--- src/rtl/mouse_config_ctrl.sv ---
// Runtime configuration sequencer for the PS/2 mouse link: borrows the shared
// transmitter/receiver from the master SM and runs F5 / opcode / [arg] / F4 with ACK checking.
module mouse_config_ctrl #(
  parameter int unsigned ACK_TIMEOUT = 2000000,
  parameter int unsigned MAX_RETRY   = 2,
  parameter int unsigned CTR_WIDTH   = 21
) (
  input  logic       CLK,
  input  logic       RESET,
  input  logic       CMD_REQ,
  input  logic [1:0] CMD_CODE,
  input  logic [7:0] CMD_ARG,
  output logic       CMD_BUSY,
  output logic       CMD_DONE,
  output logic       CMD_ERR,
  output logic [1:0] CMD_ERR_CODE,
  output logic       HOLD,
  input  logic       HOLD_ACK,
  output logic       SEND_BYTE,
  output logic [7:0] BYTE_TO_SEND,
  input  logic       BYTE_SENT,
  output logic       READ_ENABLE,
  input  logic [7:0] BYTE_READ,
  input  logic [1:0] BYTE_ERROR_CODE,
  input  logic       BYTE_READY
);

  localparam int unsigned RETRY_W = 8;
  localparam logic [1:0]  ERR_TMO = 2'b01;
  localparam logic [1:0]  ERR_NAK = 2'b10;
  localparam logic [1:0]  ERR_CMD = 2'b11;

  typedef enum logic [2:0] {
    S_IDLE, S_HOLD_WAIT, S_SEND, S_SEND_WAIT, S_WAIT_ACK, S_DONE, S_ERR
  } state_t;

  state_t               r_state, w_state_next;
  logic [1:0]           r_code, r_idx, w_idx_next, r_err_code, w_err_code_next;
  logic [7:0]           r_arg, r_byte;
  logic [RETRY_W-1:0]   r_retry, w_retry_next;
  logic [CTR_WIDTH-1:0] r_ctr;
  logic                 r_hold, r_busy, r_done, r_err, r_send, r_rden;
  logic                 w_accept, w_tmo, w_ctr_clr, w_link;

  function automatic logic f_valid(input logic [1:0] code, input logic [7:0] arg);
    case (code)
      2'b00:   f_valid = arg inside {8'd10, 8'd20, 8'd40, 8'd60, 8'd80, 8'd100, 8'd200};
      2'b01:   f_valid = (arg <= 8'd3);
      2'b10:   f_valid = 1'b1;
      default: f_valid = 1'b0;
    endcase
  endfunction

  // Byte index 0..3 = disable reporting, opcode, argument, enable reporting
  function automatic logic [7:0] f_byte(input logic [1:0] idx, input logic [1:0] code,
                                        input logic [7:0] arg);
    case (idx)
      2'd0:    f_byte = 8'hF5;
      2'd1:    f_byte = (code == 2'b00) ? 8'hF3 :
                        (code == 2'b01) ? 8'hE8 : {7'b1110011, arg[0]};
      2'd2:    f_byte = arg;
      default: f_byte = 8'hF4;
    endcase
  endfunction

  always_ff @(posedge CLK or posedge RESET) begin
    if (RESET) r_state <= S_IDLE;
    else       r_state <= w_state_next;
  end

  always_comb begin
    w_state_next    = r_state;
    w_idx_next      = r_idx;
    w_retry_next    = r_retry;
    w_err_code_next = r_err_code;
    w_accept        = 1'b0;
    w_tmo           = (r_ctr >= CTR_WIDTH'(ACK_TIMEOUT - 1));
    case (r_state)
      S_IDLE: begin
        if (CMD_REQ) begin
          if (f_valid(CMD_CODE, CMD_ARG)) begin
            w_accept        = 1'b1;
            w_err_code_next = 2'b00;
            w_idx_next      = 2'd0;
            w_retry_next    = '0;
            w_state_next    = S_HOLD_WAIT;
          end else begin
            w_err_code_next = ERR_CMD;
            w_state_next    = S_ERR;
          end
        end
      end
      S_HOLD_WAIT: begin
        if (HOLD_ACK) w_state_next = S_SEND;
        else if (w_tmo) begin
          w_err_code_next = ERR_TMO;
          w_state_next    = S_ERR;
        end
      end
      S_SEND: w_state_next = S_SEND_WAIT;
      S_SEND_WAIT: begin
        if (BYTE_SENT) w_state_next = S_WAIT_ACK;
        else if (w_tmo) begin
          w_err_code_next = ERR_TMO;
          w_state_next    = S_ERR;
        end
      end
      S_WAIT_ACK: begin
        // A received byte beats a coinciding timeout; stale stream bytes fall through
        if (BYTE_READY) begin
          if ((BYTE_ERROR_CODE != 2'b00) || (BYTE_READ == 8'hFE)) begin
            if (r_retry < RETRY_W'(MAX_RETRY)) begin
              w_retry_next = r_retry + RETRY_W'(1);
              w_state_next = S_SEND;
            end else begin
              w_err_code_next = ERR_NAK;
              w_state_next    = S_ERR;
            end
          end else if (BYTE_READ == 8'hFA) begin
            w_retry_next = '0;
            if (r_idx == 2'd3) begin
              w_state_next = S_DONE;
            end else begin
              w_idx_next   = ((r_idx == 2'd1) && (r_code == 2'b10)) ? 2'd3 : r_idx + 2'd1;
              w_state_next = S_SEND;
            end
          end else if (BYTE_READ == 8'hFC) begin
            w_err_code_next = ERR_NAK;
            w_state_next    = S_ERR;
          end
        end else if (w_tmo) begin
          w_err_code_next = ERR_TMO;
          w_state_next    = S_ERR;
        end
      end
      S_DONE:  w_state_next = S_IDLE;
      S_ERR:   w_state_next = S_IDLE;
      default: w_state_next = S_IDLE;
    endcase
  end

  assign w_link    = (w_state_next == S_HOLD_WAIT) || (w_state_next == S_SEND) ||
                     (w_state_next == S_SEND_WAIT) || (w_state_next == S_WAIT_ACK);
  assign w_ctr_clr = (w_state_next != r_state) &&
                     ((w_state_next == S_HOLD_WAIT) || (w_state_next == S_SEND) ||
                      (w_state_next == S_WAIT_ACK));

  // Datapath and outputs, registered from the next-state decode
  always_ff @(posedge CLK or posedge RESET) begin
    if (RESET) begin
      r_code     <= '0;
      r_arg      <= '0;
      r_idx      <= '0;
      r_retry    <= '0;
      r_ctr      <= '0;
      r_err_code <= '0;
      r_byte     <= '0;
      r_hold     <= 1'b0;
      r_busy     <= 1'b0;
      r_done     <= 1'b0;
      r_err      <= 1'b0;
      r_send     <= 1'b0;
      r_rden     <= 1'b0;
    end else begin
      if (w_accept) begin
        r_code <= CMD_CODE;
        r_arg  <= CMD_ARG;
      end
      r_idx      <= w_idx_next;
      r_retry    <= w_retry_next;
      r_err_code <= w_err_code_next;
      r_ctr      <= w_ctr_clr ? '0 : r_ctr + CTR_WIDTH'(1);
      if (w_state_next == S_SEND) r_byte <= f_byte(w_idx_next, r_code, r_arg);
      r_hold     <= w_link;
      r_busy     <= w_link;
      r_done     <= (w_state_next == S_DONE);
      r_err      <= (w_state_next == S_ERR);
      r_send     <= (w_state_next == S_SEND);
      r_rden     <= (w_state_next == S_WAIT_ACK);
    end
  end

  assign CMD_BUSY     = r_busy;
  assign CMD_DONE     = r_done;
  assign CMD_ERR      = r_err;
  assign CMD_ERR_CODE = r_err_code;
  assign HOLD         = r_hold;
  assign SEND_BYTE    = r_send;
  assign BYTE_TO_SEND = r_byte;
  assign READ_ENABLE  = r_rden;

endmodule

--- config.mk ---
export PLATFORM = ihp-sg13g2
export DESIGN_NAME = mouse_config_ctrl
export DESIGN_NICKNAME = d
export VERILOG_FILES = /design/src/rtl/mouse_config_ctrl.sv
export SDC_FILE = /design/constraint.sdc
export NUM_CORES = 1
export LEC_CHECK = 0
export BUFFER_PORTS_ARGS = -buffer_cell sg13g2_buf_2
export CORE_UTILIZATION = 45
export CTS_CLUSTER_DIAMETER = 100
export CTS_CLUSTER_SIZE = 7
export DETAILED_ROUTE_END_ITERATION = 12
export PLACE_DENSITY_LB_ADDON = 0.15
export SETUP_SLACK_MARGIN = 0.3
export SLEW_MARGIN = 25
export SYNTH_ARGS = -nofsm -noshare
export SYNTH_HDL_FRONTEND = slang
export SYNTH_SLANG_ARGS = --single-unit
--- constraint.sdc ---
create_clock -name CLK -period 1.83 [get_ports CLK]
set_clock_uncertainty 0.05 [all_clocks]
set_input_delay 0.183 -clock CLK [delete_from_list [all_inputs] [get_ports CLK]]
set_output_delay 0.183 -clock CLK [all_outputs]
set_load 0.1 [all_outputs]
==> results of run 1 <==
[worst max-delay path by stage]
stage                                   start                   to
after global placement    r_ctr[12]$_DFF_PP0_  r_ctr[17]$_DFF_PP0_
final                     r_ctr[16]$_DFF_PP0_   r_ctr[0]$_DFF_PP0_
after floorplan            r_ctr[0]$_DFF_PP0_   r_ctr[4]$_DFF_PP0_
after global routing      r_ctr[16]$_DFF_PP0_   r_ctr[6]$_DFF_PP0_
after detailed placement  r_ctr[12]$_DFF_PP0_  r_ctr[10]$_DFF_PP0_
after CTS                 r_ctr[16]$_DFF_PP0_   CMD_BUSY$_DFF_PP0_
[final cells by class]
cell class                 count  share of cell area
clock buffer                  17              0.0530
clock inverter                 5             0.00368
inverter                      20              0.0147
multi-input combinational    261               0.386
sequential                    59               0.393
timing repair buffer         115               0.150
[worst min-delay path, stage by stage]
cell     delay (ns)
buf_2          0.09
nand2_1        0.04
o21ai_1        0.05
[repair_timing]
| item | in CTS | in global routing |
|---|---|---|
| gates resized for setup | 25 | 13 |
| hold buffers | 1 | 3 |
| hold endpoints to repair | 1 | 3 |
| setup buffers | 22 | 7 |
| gates cloned | 0 | 0 |
| pin swaps | 25 | 8 |
| setup endpoints to repair | 41 | 54 |
[power by group through the flow]
stage	clock [mW]	sequential [mW]	combinational [mW]
global placement	0	2.32	1.79
floorplan	0	2.71	1.12
global route	1.13	2.34	2.35
detailed placement	0	2.33	1.79
finish	1.05	2.31	2.19
CTS	1.07	2.31	2.12
[routing by layer]
layer	GRT usage	part of all wire	up-vias
Metal1	-	-	1530
Metal2	0.178	0.54	1274
Metal3	0.112	0.43	56
Metal4	0	0.025	4
Metal5	0	0.0034	-
[cell usage after synthesis (all sizes together) (4+ instances only)]
master,n
nor4,9
o21ai,24
inv,20
buf,13
xnor2,11
a22oi,4
nand4,9
nor2,24
a21oi,36
dfrbpq,59
nand2b,15
and2,9
xor2,10
nand2,31
nor2b,11
nand3,15
mux2,11
a21o,9
nor3,9
a221oi,7
[registers in the layout, indices dropped and copies added (netlist names)]
name / flops
BYTE_TO_SEND: 8
CMD_BUSY: 1
CMD_DONE: 1
CMD_ERR: 1
CMD_ERR_CODE: 2
READ_ENABLE: 1
SEND_BYTE: 1
r_arg: 8
r_code: 2
r_ctr: 21
r_idx: 2
r_retry: 8
r_state: 3
[through the flow]
| stage | hold WS (ns) | util |
|---|---|---|
| floorplan | 0.204 | - |
| finish | 0.0156 | 0.568 |
| CTS | 0.000236 | 0.557 |
| global placement | 0.213 | 0.502 |
| detailed placement | 0.216 | 0.502 |
| global route | 0.00138 | 0.568 |
[kinds of logic (layout without fill, tap and decap cells)]
family | count (synthesis) | after routing | share of synthesized area
and+or+nand+nor | 149 | 149 | 0.233
AOI/OAI and AO/OA | 80 | 80 | 0.152
DFF | 59 | 59 | 0.483
buffers and inverters | 33 | 157 | 0.0476
xor gates and xnor gates | 21 | 21 | 0.0509
muxes | 11 | 11 | 0.0334
==> metrics.md, run 1 <==
| Metric | Value |
|---|---|
| Root Driver | `buf_4` |
| R2r startpoint | `r_ctr[16]$_DFF_PP0_` |
| Synth Register Bits | `59` |
| DR vias | `2864` |
| Place WS | `0.0429 ns` |
| Hold Path Stages | `3` |
| GRT overflow | `0` |
| Crit-path leading delay family | `simple AND/OR/NAND/NOR gates` |
| Num CTS Buffers | `17` |
| Via density | `6.00` |
| Combinational Power Share | `0.394` |
| Site row count | `30` |
| ANT cells | `0` |
| Post-synthesis sequential area ratio | `0.483` |
| Synthesized area | `5980 um2` |
| CTS tree | `built` |
| Crit path buffers/inverters | `3` |
| Fin Setup TNS | `0 ns` |
| Critical path class | `reg2reg` |
| RSZ-0062 raised after global routing | `yes` |
| Initial antenna violation count | `0` |
| Status | `finished with violations` |
| Critical Path RT | `1.99 ns` |
| CP Max Fanout | `8` |
| Sequential fraction of design power | `0.417` |
| Most used flip-flop cell after synthesis | `dfrbpq_1` |
| Synth top area cells | `dfrbpq_1 (48%), a21oi_2 (4.9%), nand2_1 (3.6%), o21ai_1 (3.6%), mux2_1 (3.3%)` |
| Crit path depth | `10` |
| R2R cell count | `10` |
| Worst skew pair latency | `0.34 ns` |
| Metal3 Routed Length | `4880 um` |
| Post-synth top area cell | `dfrbpq_1` |
| Critical Path End Type | `register` |
| First-pass GRT wire length | `17700 um` |
| Max cap viols | `0` |
| Hold Path Class | `in2reg` |
| Reg-to-reg endpoint | `r_ctr[0]$_DFF_PP0_` |
| Mapped Nets | `379` |
| Internal | `3.75 mW` |
| R2R Setup Slk | `0.14 ns` |
| Commonest cells after routing, fill and taps aside | `buf_2 (54), dfrbpq_1 (52), buf_1 (48), nand2_1 (29), inv_1 (25)` |
| Sw Pwr | `1.80 mW` |
| Crit path top cell by count | `nand2_1` |
| Starting Density | `0.460` |
| Total global-route track usage | `0.0707` |
| PD cells | `751 nW/um2` |
| Failing checks | `fanout limit` |
| Max-fanout violation count | `1` |
| Final setup viols | `0` |
| Core area | `13000 um2` |
| Clk sinks | `59` |
| Port Buffers | `41` |
| Drt pass-1 iters | `4` |
| Die ar. | `22600 um2` |
| Static Leak | `395 nW` |
| Slew at the pin closest to its max-slew limit | `0.349 ns` |
| Synth cell types | `35` |
| WL per Instance | `23.5 um` |
| Clock Pin Slew Worst Setup and Hold Paths | `0.03 ns` |
| Share of layout cells above drive strength 1 | `0.256` |
| Post-Layout Cell Count | `477` |
| Sw Share | `0.324` |
| Placed insts | `422` |
| Fin crit share | `0.925` |
| DP HPWL | `8290 um` |
| Worst setup slack after layout | `0.138 ns` |
| Clk network pwr share | `0.189` |
| DRT Wirelength | `11200 um` |
| Cells after Synth | `353` |
| Bufs on Longest Clock Path | `2` |
| Die Width | `150 um` |
| Initial DRC count | `123` |
| Fillcell total | `719` |
| Hold worst-path end | `r_arg[7]$_DFFE_PP0P_` |
| DP Area | `6530 um2` |
| Most common cell after layout, fill and taps aside | `buf_2` |
| Max Freq | `0.591 GHz` |
| Maximum vdd ir drop | `8.34 mV` |
| I/O Pins | `42` |
| # Taps | `0` |
| Avg Inst Size Synth | `17.0 um2` |
| P&R area growth vs syn | `23.5%` |
| Yosys Warn Count | `1` |
| Worst path slowest cell | `or4_1` |
| Largest net degree at the start of global routing | `17` |
| Hold Crit Start | `CMD_ARG[7]` |
| Worst setup SP type | `register` |
| Metal4 WL | `283 um` |
| Total Power | `5.55 mW` |
| Crit path DAT | `1.86 ns` |
| GPL Wtd Cong | `0.481` |
| Via count of the first global-routing pass | `2907` |
| Worst slew margin | `0.861` |
| Footprint of the multi-input gates | `2850 um2` |
| Reg area | `2900 um2` |
| DRT Metal2 WL | `6020 um` |
| Final Max Slew Viols | `0` |
| Worst path max stage delay | `0.27 ns` |
| Die height | `150 um` |
| Htree depth | `4` |
| Worst-path cell chain | `nor4_2 > nand2_1 > or3_2 > a221oi_1 > buf_1 > nand2_1 > or4_1 > buf_2 > buf_8 > a21oi_2` |
| Tmin final | `1.69 ns` |
| Layout Nets | `500` |
| Fin area | `7390 um2` |
| DRT antenna net count | `0` |
| Post-synth top area share | `0.483` |
| Post-route DRC | `0` |
| Final Hold Fails | `0` |
Note: power is estimated with default switching activity, not from simulation.
==> run 2, diff against run 1 <==
--- a/config.mk
+++ b/config.mk
@@ -5,11 +5,11 @@
 export SDC_FILE = /design/constraint.sdc
 export NUM_CORES = 1
 export LEC_CHECK = 0
-export BUFFER_PORTS_ARGS = -buffer_cell sg13g2_buf_2
 export CORE_UTILIZATION = 45
 export CTS_CLUSTER_DIAMETER = 100
 export CTS_CLUSTER_SIZE = 7
 export DETAILED_ROUTE_END_ITERATION = 12
+export DONT_BUFFER_PORTS = 1
 export PLACE_DENSITY_LB_ADDON = 0.15
 export SETUP_SLACK_MARGIN = 0.3
 export SLEW_MARGIN = 25
==> run 2 against run 1 <==
  * The run still ends with fanout limit unresolved
  * Sequential power increased by 17%
  * Global-route usage grew 0.31 points
  * Total power shrank 1.9%
  * Maximum frequency shrank 4.4%
  * Combinational power decreased by 23%
  * Critical path type unchanged
==> metrics.md, run 2 (synthesis gave the netlist of run 1 again) <==
| Metric | Value |
|---|---|
| Status | `finished with violations` |
| Failing checks | `fanout limit` |
| Share of layout cells above drive strength 1 | `0.175 (-0.0808)` |
| Worst-path cell chain | `nor4_2 > nand2_2 > or3_2 > a221oi_1 > buf_1 > buf_1 > buf_1 > buf_1 > buf_2 > and2_1 > nand3_1 > a21o_1` |
| Sw Pwr | `1.78 mW (-0.88%)` |
| Final Max Slew Viols | `0 (unchanged)` |
| DRT antenna net count | `0 (unchanged)` |
| First-pass GRT wire length | `18600 um (+5.1%)` |
| Clk network pwr share | `0.192 (+0.003)` |
| Root Driver | `buf_4` |
| Htree depth | `4 (unchanged)` |
| Worst skew pair latency | `0.33 ns (about the same)` |
| DRT Wirelength | `11800 um (+5.2%)` |
| Post-Layout Cell Count | `463 (-2.9%)` |
| Largest net degree at the start of global routing | `17 (unchanged)` |
| Max Freq | `0.565 GHz (-4.4%)` |
| Placed insts | `371 (-12%)` |
| Critical path class | `reg2reg` |
| Clk sinks | `59 (unchanged)` |
| Sw Share | `0.327 (+0.00342)` |
| I/O Pins | `42 (unchanged)` |
| Hold Path Class | `in2async` |
| DR vias | `2940 (+2.7%)` |
| GPL Wtd Cong | `0.497 (+3.3%)` |
| Max reg flops | `21 (unchanged)` |
| Combinational Power Share | `0.311 (-0.083)` |
| Clock Pin Slew Worst Setup and Hold Paths | `0.03 ns (about the same)` |
| GRT overflow | `0 (unchanged)` |
| Starting Density | `0.460 (unchanged)` |
| CTS tree | `built` |
| Crit-path leading delay family | `simple AND/OR/NAND/NOR gates` |
| Sequential fraction of design power | `0.497 (+0.080)` |
| Metal4 WL | `643 um (+130%)` |
| ANT cells | `0 (unchanged)` |
| Site row count | `30 (unchanged)` |
| R2R cell count | `12 (+2)` |
| Bufs on Longest Clock Path | `2 (unchanged)` |
| Worst path max stage delay | `0.23 ns (-0.04 ns)` |
| Die Width | `150 um (unchanged)` |
| Commonest cells after routing, fill and taps aside | `buf_1 (77), dfrbpq_1 (50), nand2_1 (27), inv_1 (25)` |
| Static Leak | `397 nW (+0.69%)` |
| Core area | `13000 um2 (unchanged)` |
| Max-fanout violation count | `1 (unchanged)` |
| Fin area | `7280 um2 (-1.5%)` |
| Via count of the first global-routing pass | `2948 (+1.4%)` |
| Crit path buffers/inverters | `5 (+2)` |
| # Taps | `0 (unchanged)` |
| DP Area | `6080 um2 (-6.9%)` |
| Total global-route track usage | `0.0738 (+0.00309)` |
| PD cells | `748 nW/um2 (-0.37%)` |
| CP Max Fanout | `3 (-5)` |
| Die ar. | `22600 um2 (unchanged)` |
| Most common cell after layout, fill and taps aside | `buf_1` |
| Internal | `3.66 mW (-2.4%)` |
| Final setup viols | `0 (unchanged)` |
| Worst hold slack | `0.0564 ns (+0.0407 ns)` |
| Final Hold Fails | `0 (unchanged)` |
| R2r startpoint | `r_ctr[12]$_DFF_PP0_` |
| Tmin final | `1.77 ns (+0.0775 ns)` |
| Slew at the pin closest to its max-slew limit | `0.446 ns (+0.0973 ns)` |
| Critical Path End Type | `register` |
| Post-route DRC | `0 (unchanged)` |
| Port Buffers | `0 (-100%)` |
| Die height | `150 um (unchanged)` |
| Critical Path Source | `r_ctr[12]$_DFF_PP0_` |
| Critical Path RT | `1.99 ns (about the same)` |
| Maximum vdd ir drop | `13.8 mV (+65%)` |
| Max cap viols | `0 (unchanged)` |
| Crit path depth | `12 (+2)` |
| Top reg by flops | `r_ctr` |
| Num CTS Buffers | `17 (unchanged)` |
| RSZ-0062 raised after global routing | `yes` |
| Layout Nets | `486 (-2.8%)` |
| P&R area growth vs syn | `21.6%` |
| Via density | `6.35 (+5.8%)` |
| Worst slew margin | `0.822 (-0.0388)` |
| Crit path top cell by count | `buf_1` |
| Crit path DAT | `1.93 ns (+0.07 ns)` |
| Initial antenna violation count | `0 (unchanged)` |
| Initial DRC count | `197 (+60%)` |
| Worst setup SP type | `register` |
| Metal3 Routed Length | `5030 um (+3.1%)` |
| Worst path slowest cell | `a221oi_1` |
| DRT Metal2 WL | `6130 um (+2.0%)` |
| DP HPWL | `8160 um (-1.5%)` |
| Drt pass-1 iters | `4 (unchanged)` |
| Fin crit share | `0.967 (+0.0424)` |
| WL per Instance | `25.5 um (+8.4%)` |
run 2: cell types whose count changed in the layout (fill, tap and decap cells not counted), sizes merged:
cell / before / now
buf: 128 / 108
dlygate4sd3: 4 / 10
run 2: through the flow:
| step | setup TNS (ns) | utilization | power, mW | worst slack, ns |
|---|---|---|---|---|
| after floorplan | 0 | - | 3.83 | 0.250 |
| after detailed placement | 0 | 0.467 | 3.98 | 0.0198 |
| final | 0 | 0.559 | 5.44 | 0.0602 |
| after global routing | -0.0214 | 0.559 | 5.70 | -0.0178 |
| after global placement | 0 | 0.467 | 3.97 | 0.0881 |
| after CTS | 0 | 0.537 | 5.29 | 0.160 |
run 2: what timing repair did:
item	4_1_cts	5_1_grt
hold buffers	10	0
setup endpoints to repair	32	47
endpoints found under the hold margin	10	0
pin swaps	14	21
setup buffers	32	28
gates resized for setup	23	15
run 2: power by group through the flow:
stage | combinational [mW] | sequential [mW] | clock [mW]
after global placement | 1.24 | 2.73 | 0
after detailed placement | 1.25 | 2.73 | 0
after floorplan | 1.12 | 2.71 | 0
final | 1.69 | 2.71 | 1.04
after CTS | 1.51 | 2.71 | 1.07
after global routing | 1.84 | 2.74 | 1.12
run 2: final timing paths:
kind / endpoint / slack (ns)
max: CMD_BUSY$_DFF_PP0_ / 0.06
min: r_ctr[18]$_DFF_PP0_ / 0.06
max reg2reg: CMD_BUSY$_DFF_PP0_ / 0.06
min reg2reg: r_retry[5]$_DFFE_PP0P_ / 0.23
max in group asynchronous: CMD_DONE$_DFF_PP0_ / 1.12
min in group CLK: r_retry[4]$_DFFE_PP0P_ / 0.06
run 2: per-layer routing:
metal   GRT usage  share of wire
Metal5          0              0
Metal4    0.00205          0.054
Metal3      0.115           0.43
Metal2      0.186           0.52
run 2: layout make-up:
cell class	count	area [um2]
Fill cell	737	5730
Sequential cell	59	2910
Multi-Input combinational cell	261	2870
Timing Repair Buffer	101	971
Clock buffer	17	392
Inverter	20	109
Clock inverter	5	27.2
==> run 3, diff against run 2 <==
--- a/config.mk
+++ b/config.mk
@@ -10,6 +10,7 @@
 export CTS_CLUSTER_SIZE = 7
 export DETAILED_ROUTE_END_ITERATION = 12
 export DONT_BUFFER_PORTS = 1
+export GPL_TIMING_DRIVEN = 0
 export PLACE_DENSITY_LB_ADDON = 0.15
 export SETUP_SLACK_MARGIN = 0.3
 export SLEW_MARGIN = 25
==> constraint.sdc (replaced) <==
create_clock -name CLK -period 2 [get_ports CLK]
set_clock_uncertainty 0.05 [all_clocks]
set_input_delay 0.2 -clock CLK [delete_from_list [all_inputs] [get_ports CLK]]
set_output_delay 0.2 -clock CLK [all_outputs]
set_load 0.1 [all_outputs]
==> run 3 against run 2 <==
  * The flow still finishes with violations (fanout limit)
  * Via count is 0.14% lower
  * Sequential cell count stayed put
  * Global-route usage hardly changed
  * Clock power is 8% lower
  * Routed wire length is 3.5% higher
  * Sequential power is 7.7% lower
  * Combinational power is 40% higher
  * Cell count is 0.22% lower
  * Clock-buffer cell count stayed put
  * Maximum frequency is 9.5% lower
  * Non-clock buffer count is 1 lower
  * Critical path type unchanged
  * Critical endpoint unchanged
  * Largest cell class unchanged
  * Largest power group unchanged
  * Highest routed layer unchanged
==> metrics.md, run 3 (synthesis gave the netlist of run 1 again) <==
| Metric | Value |
|---|---|
| Worst slew margin | `0.817 (-0.00547)` |
| Worst skew pair latency | `0.33 ns (about the same)` |
| Initial antenna violation count | `0 (unchanged)` |
| Initial DRC count | `210 (+6.6%)` |
| Die ar. | `22600 um2 (unchanged)` |
| DP Area | `6120 um2 (+0.75%)` |
| CP Max Fanout | `2 (-1)` |
| DRT Wirelength | `12200 um (+3.5%)` |
| Post-route DRC | `0 (unchanged)` |
| Crit path DAT | `2.11 ns (+0.18 ns)` |
| Reg area | `2910 um2 (unchanged)` |
| Fin area | `7670 um2 (+5.4%)` |
| Clock Pin Slew Worst Setup and Hold Paths | `0.03 ns (about the same)` |
| Root Driver | `buf_4` |
| Core area | `13000 um2 (unchanged)` |
| # Taps | `0 (unchanged)` |
| ANT cells | `0 (unchanged)` |
| Layout Nets | `485 (-0.21%)` |
| Worst hold slack | `0.103 ns (+0.0463 ns)` |
| Max reg flops | `21 (unchanged)` |
| Site row count | `30 (unchanged)` |
| Sequential fraction of design power | `0.430 (-0.067)` |
| Commonest cells after routing, fill and taps aside | `dfrbpq_1 (50), buf_1 (49), nand2_1 (27), buf_8 (26)` |
| Die Width | `150 um (unchanged)` |
| Via count of the first global-routing pass | `2939 (-0.31%)` |
| Total Power | `5.83 mW (+7.1%)` |
| Bufs on Longest Clock Path | `2 (unchanged)` |
| I/O Pins | `42 (unchanged)` |
| First-pass GRT wire length | `18500 um (-0.62%)` |
| Final Max Slew Viols | `0 (unchanged)` |
| Largest net degree at the start of global routing | `17 (unchanged)` |
| Clk network pwr share | `0.164 (-0.028)` |
| Place WS | `-0.207 ns (-0.227 ns)` |
| Sw Share | `0.309 (-0.0183)` |
| Clk sinks | `59 (unchanged)` |
| Num CTS Buffers | `17 (unchanged)` |
| Fin crit share | `0.978 (+0.0107)` |
| Port Buffers | `0 (unchanged)` |
| Hold Path Class | `in2reg` |
| Max cap viols | `0 (unchanged)` |
| Critical Path RT | `2.16 ns (+0.17 ns)` |
| WL per Instance | `26.5 um (+3.7%)` |
| Status | `finished with violations` |
| DP HPWL | `8150 um (-0.13%)` |
| DRT antenna net count | `0 (unchanged)` |
| Most common cell after layout, fill and taps aside | `dfrbpq_1` |
| Static Leak | `394 nW (-0.92%)` |
| Final Hold Fails | `0 (unchanged)` |
| Failing checks | `fanout limit` |
| P&R area growth vs syn | `28.2%` |
| Max-fanout violation count | `1 (unchanged)` |
| Sw Pwr | `1.80 mW (+1.1%)` |
| Final Core Density | `0.590 (+0.0301)` |
| Slew at the pin closest to its max-slew limit | `0.460 ns (+0.0137 ns)` |
| Fillcell total | `667 (-9.5%)` |
| Via density | `6.35 (about the same)` |
| Internal | `4.03 mW (+10%)` |
| DR vias | `2936 (-0.14%)` |
| Top reg by flops | `r_ctr` |
| Share of layout cells above drive strength 1 | `0.223 (+0.0480)` |
| GRT overflow | `0 (unchanged)` |
| Drt pass-1 iters | `4 (unchanged)` |
| GPL Wtd Cong | `0.528 (+6.2%)` |
| Total global-route track usage | `0.0735 (-0.000314)` |
| Tmin final | `1.96 ns (+0.186 ns)` |
| Starting Density | `0.460 (unchanged)` |
| Final setup viols | `0 (unchanged)` |
| Footprint of the multi-input gates | `2850 um2 (-0.63%)` |
| Critical path class | `reg2reg` |
| CTS tree | `built` |
| Combinational Power Share | `0.406 (+0.095)` |
| Critical Path End Type | `register` |
| Htree depth | `4 (unchanged)` |
| Max Freq | `0.511 GHz (-9.5%)` |
| RSZ-0062 raised after global routing | `yes` |
| Die height | `150 um (unchanged)` |
| Worst setup SP type | `register` |
| PD cells | `760 nW/um2 (+1.6%)` |
| Maximum vdd ir drop | `10.9 mV (-21%)` |
| Worst setup slack after layout | `0.0444 ns (-0.0158 ns)` |
## run 3: through the flow
step,instances,TNS (ns)
4_1_cts,446,0
6_report,462,0
3_5_place_dp,372,-3.76
2_1_floorplan,353,0
3_3_place_gp,353,0
5_1_grt,462,-0.00260
## run 3: repair_timing
action                                 CTS  global route
gates resized for setup                 40            35
setup buffers                           42            16
setup endpoints to repair               40            41
pin swaps                               27            22
hold buffers                            10             0
endpoints found under the hold margin   10             0
## run 3: worst max-delay path, stage by stage, from the launching register on
cell and delay (ns):
dfrbpq_2 0.20, nor4_2 0.16, nand2_2 0.08, or3_2 0.20
a221oi_1 0.19, buf_1 0.14, buf_2 0.09, buf_2 0.08
buf_2 0.07, buf_2 0.07, buf_2 0.07, buf_2 0.07
buf_2 0.06, and2_1 0.09, nand3_1 0.09, a21o_1 0.13
## run 3: routing by layer
layer   wire, um  global-route usage
Metal4       480             0.00184
Metal3      5280               0.115
Metal2      6460               0.185
Metal5         0                   0
## run 3: path summary, 6_finish.rpt
check	cells past startpoint	slack (ns)	to	startpoint
worst max-delay path	15	0.04	CMD_BUSY$_DFF_PP0_	r_ctr[16]$_DFF_PP0_
worst max register to register	15	0.04	CMD_BUSY$_DFF_PP0_	r_ctr[16]$_DFF_PP0_
worst min register to register	1	0.22	r_retry[7]$_DFFE_PP0P_	r_retry[7]$_DFFE_PP0P_
min in group asynchronous	2	0.20	BYTE_TO_SEND[5]$_DFFE_PP0P_	RESET
worst min-delay path	3	0.10	CMD_ERR_CODE[0]$_DFFE_PP0P_	CMD_CODE[1]
max in group asynchronous	3	1.30	r_ctr[16]$_DFF_PP0_	RESET
## run 3: layout make-up
cell class / count / area share
Clock inverter: 5 / 0.00355
Inverter: 20 / 0.0144
Timing Repair Buffer: 87 / 0.146
Sequential cell: 59 / 0.379
Clock buffer: 17 / 0.0511
Buffer: 13 / 0.0341
Multi-Input combinational cell: 261 / 0.372
## run 3: power groups by stage
stage,sequential [mW],combinational [mW],clock (mW)
after global routing,2.54,2.51,1.03
after floorplan,2.48,1.01,0
after global placement,2.53,1.18,0
final,2.50,2.37,0.959
after detailed placement,2.53,1.24,0
after CTS,2.52,1.82,0.974
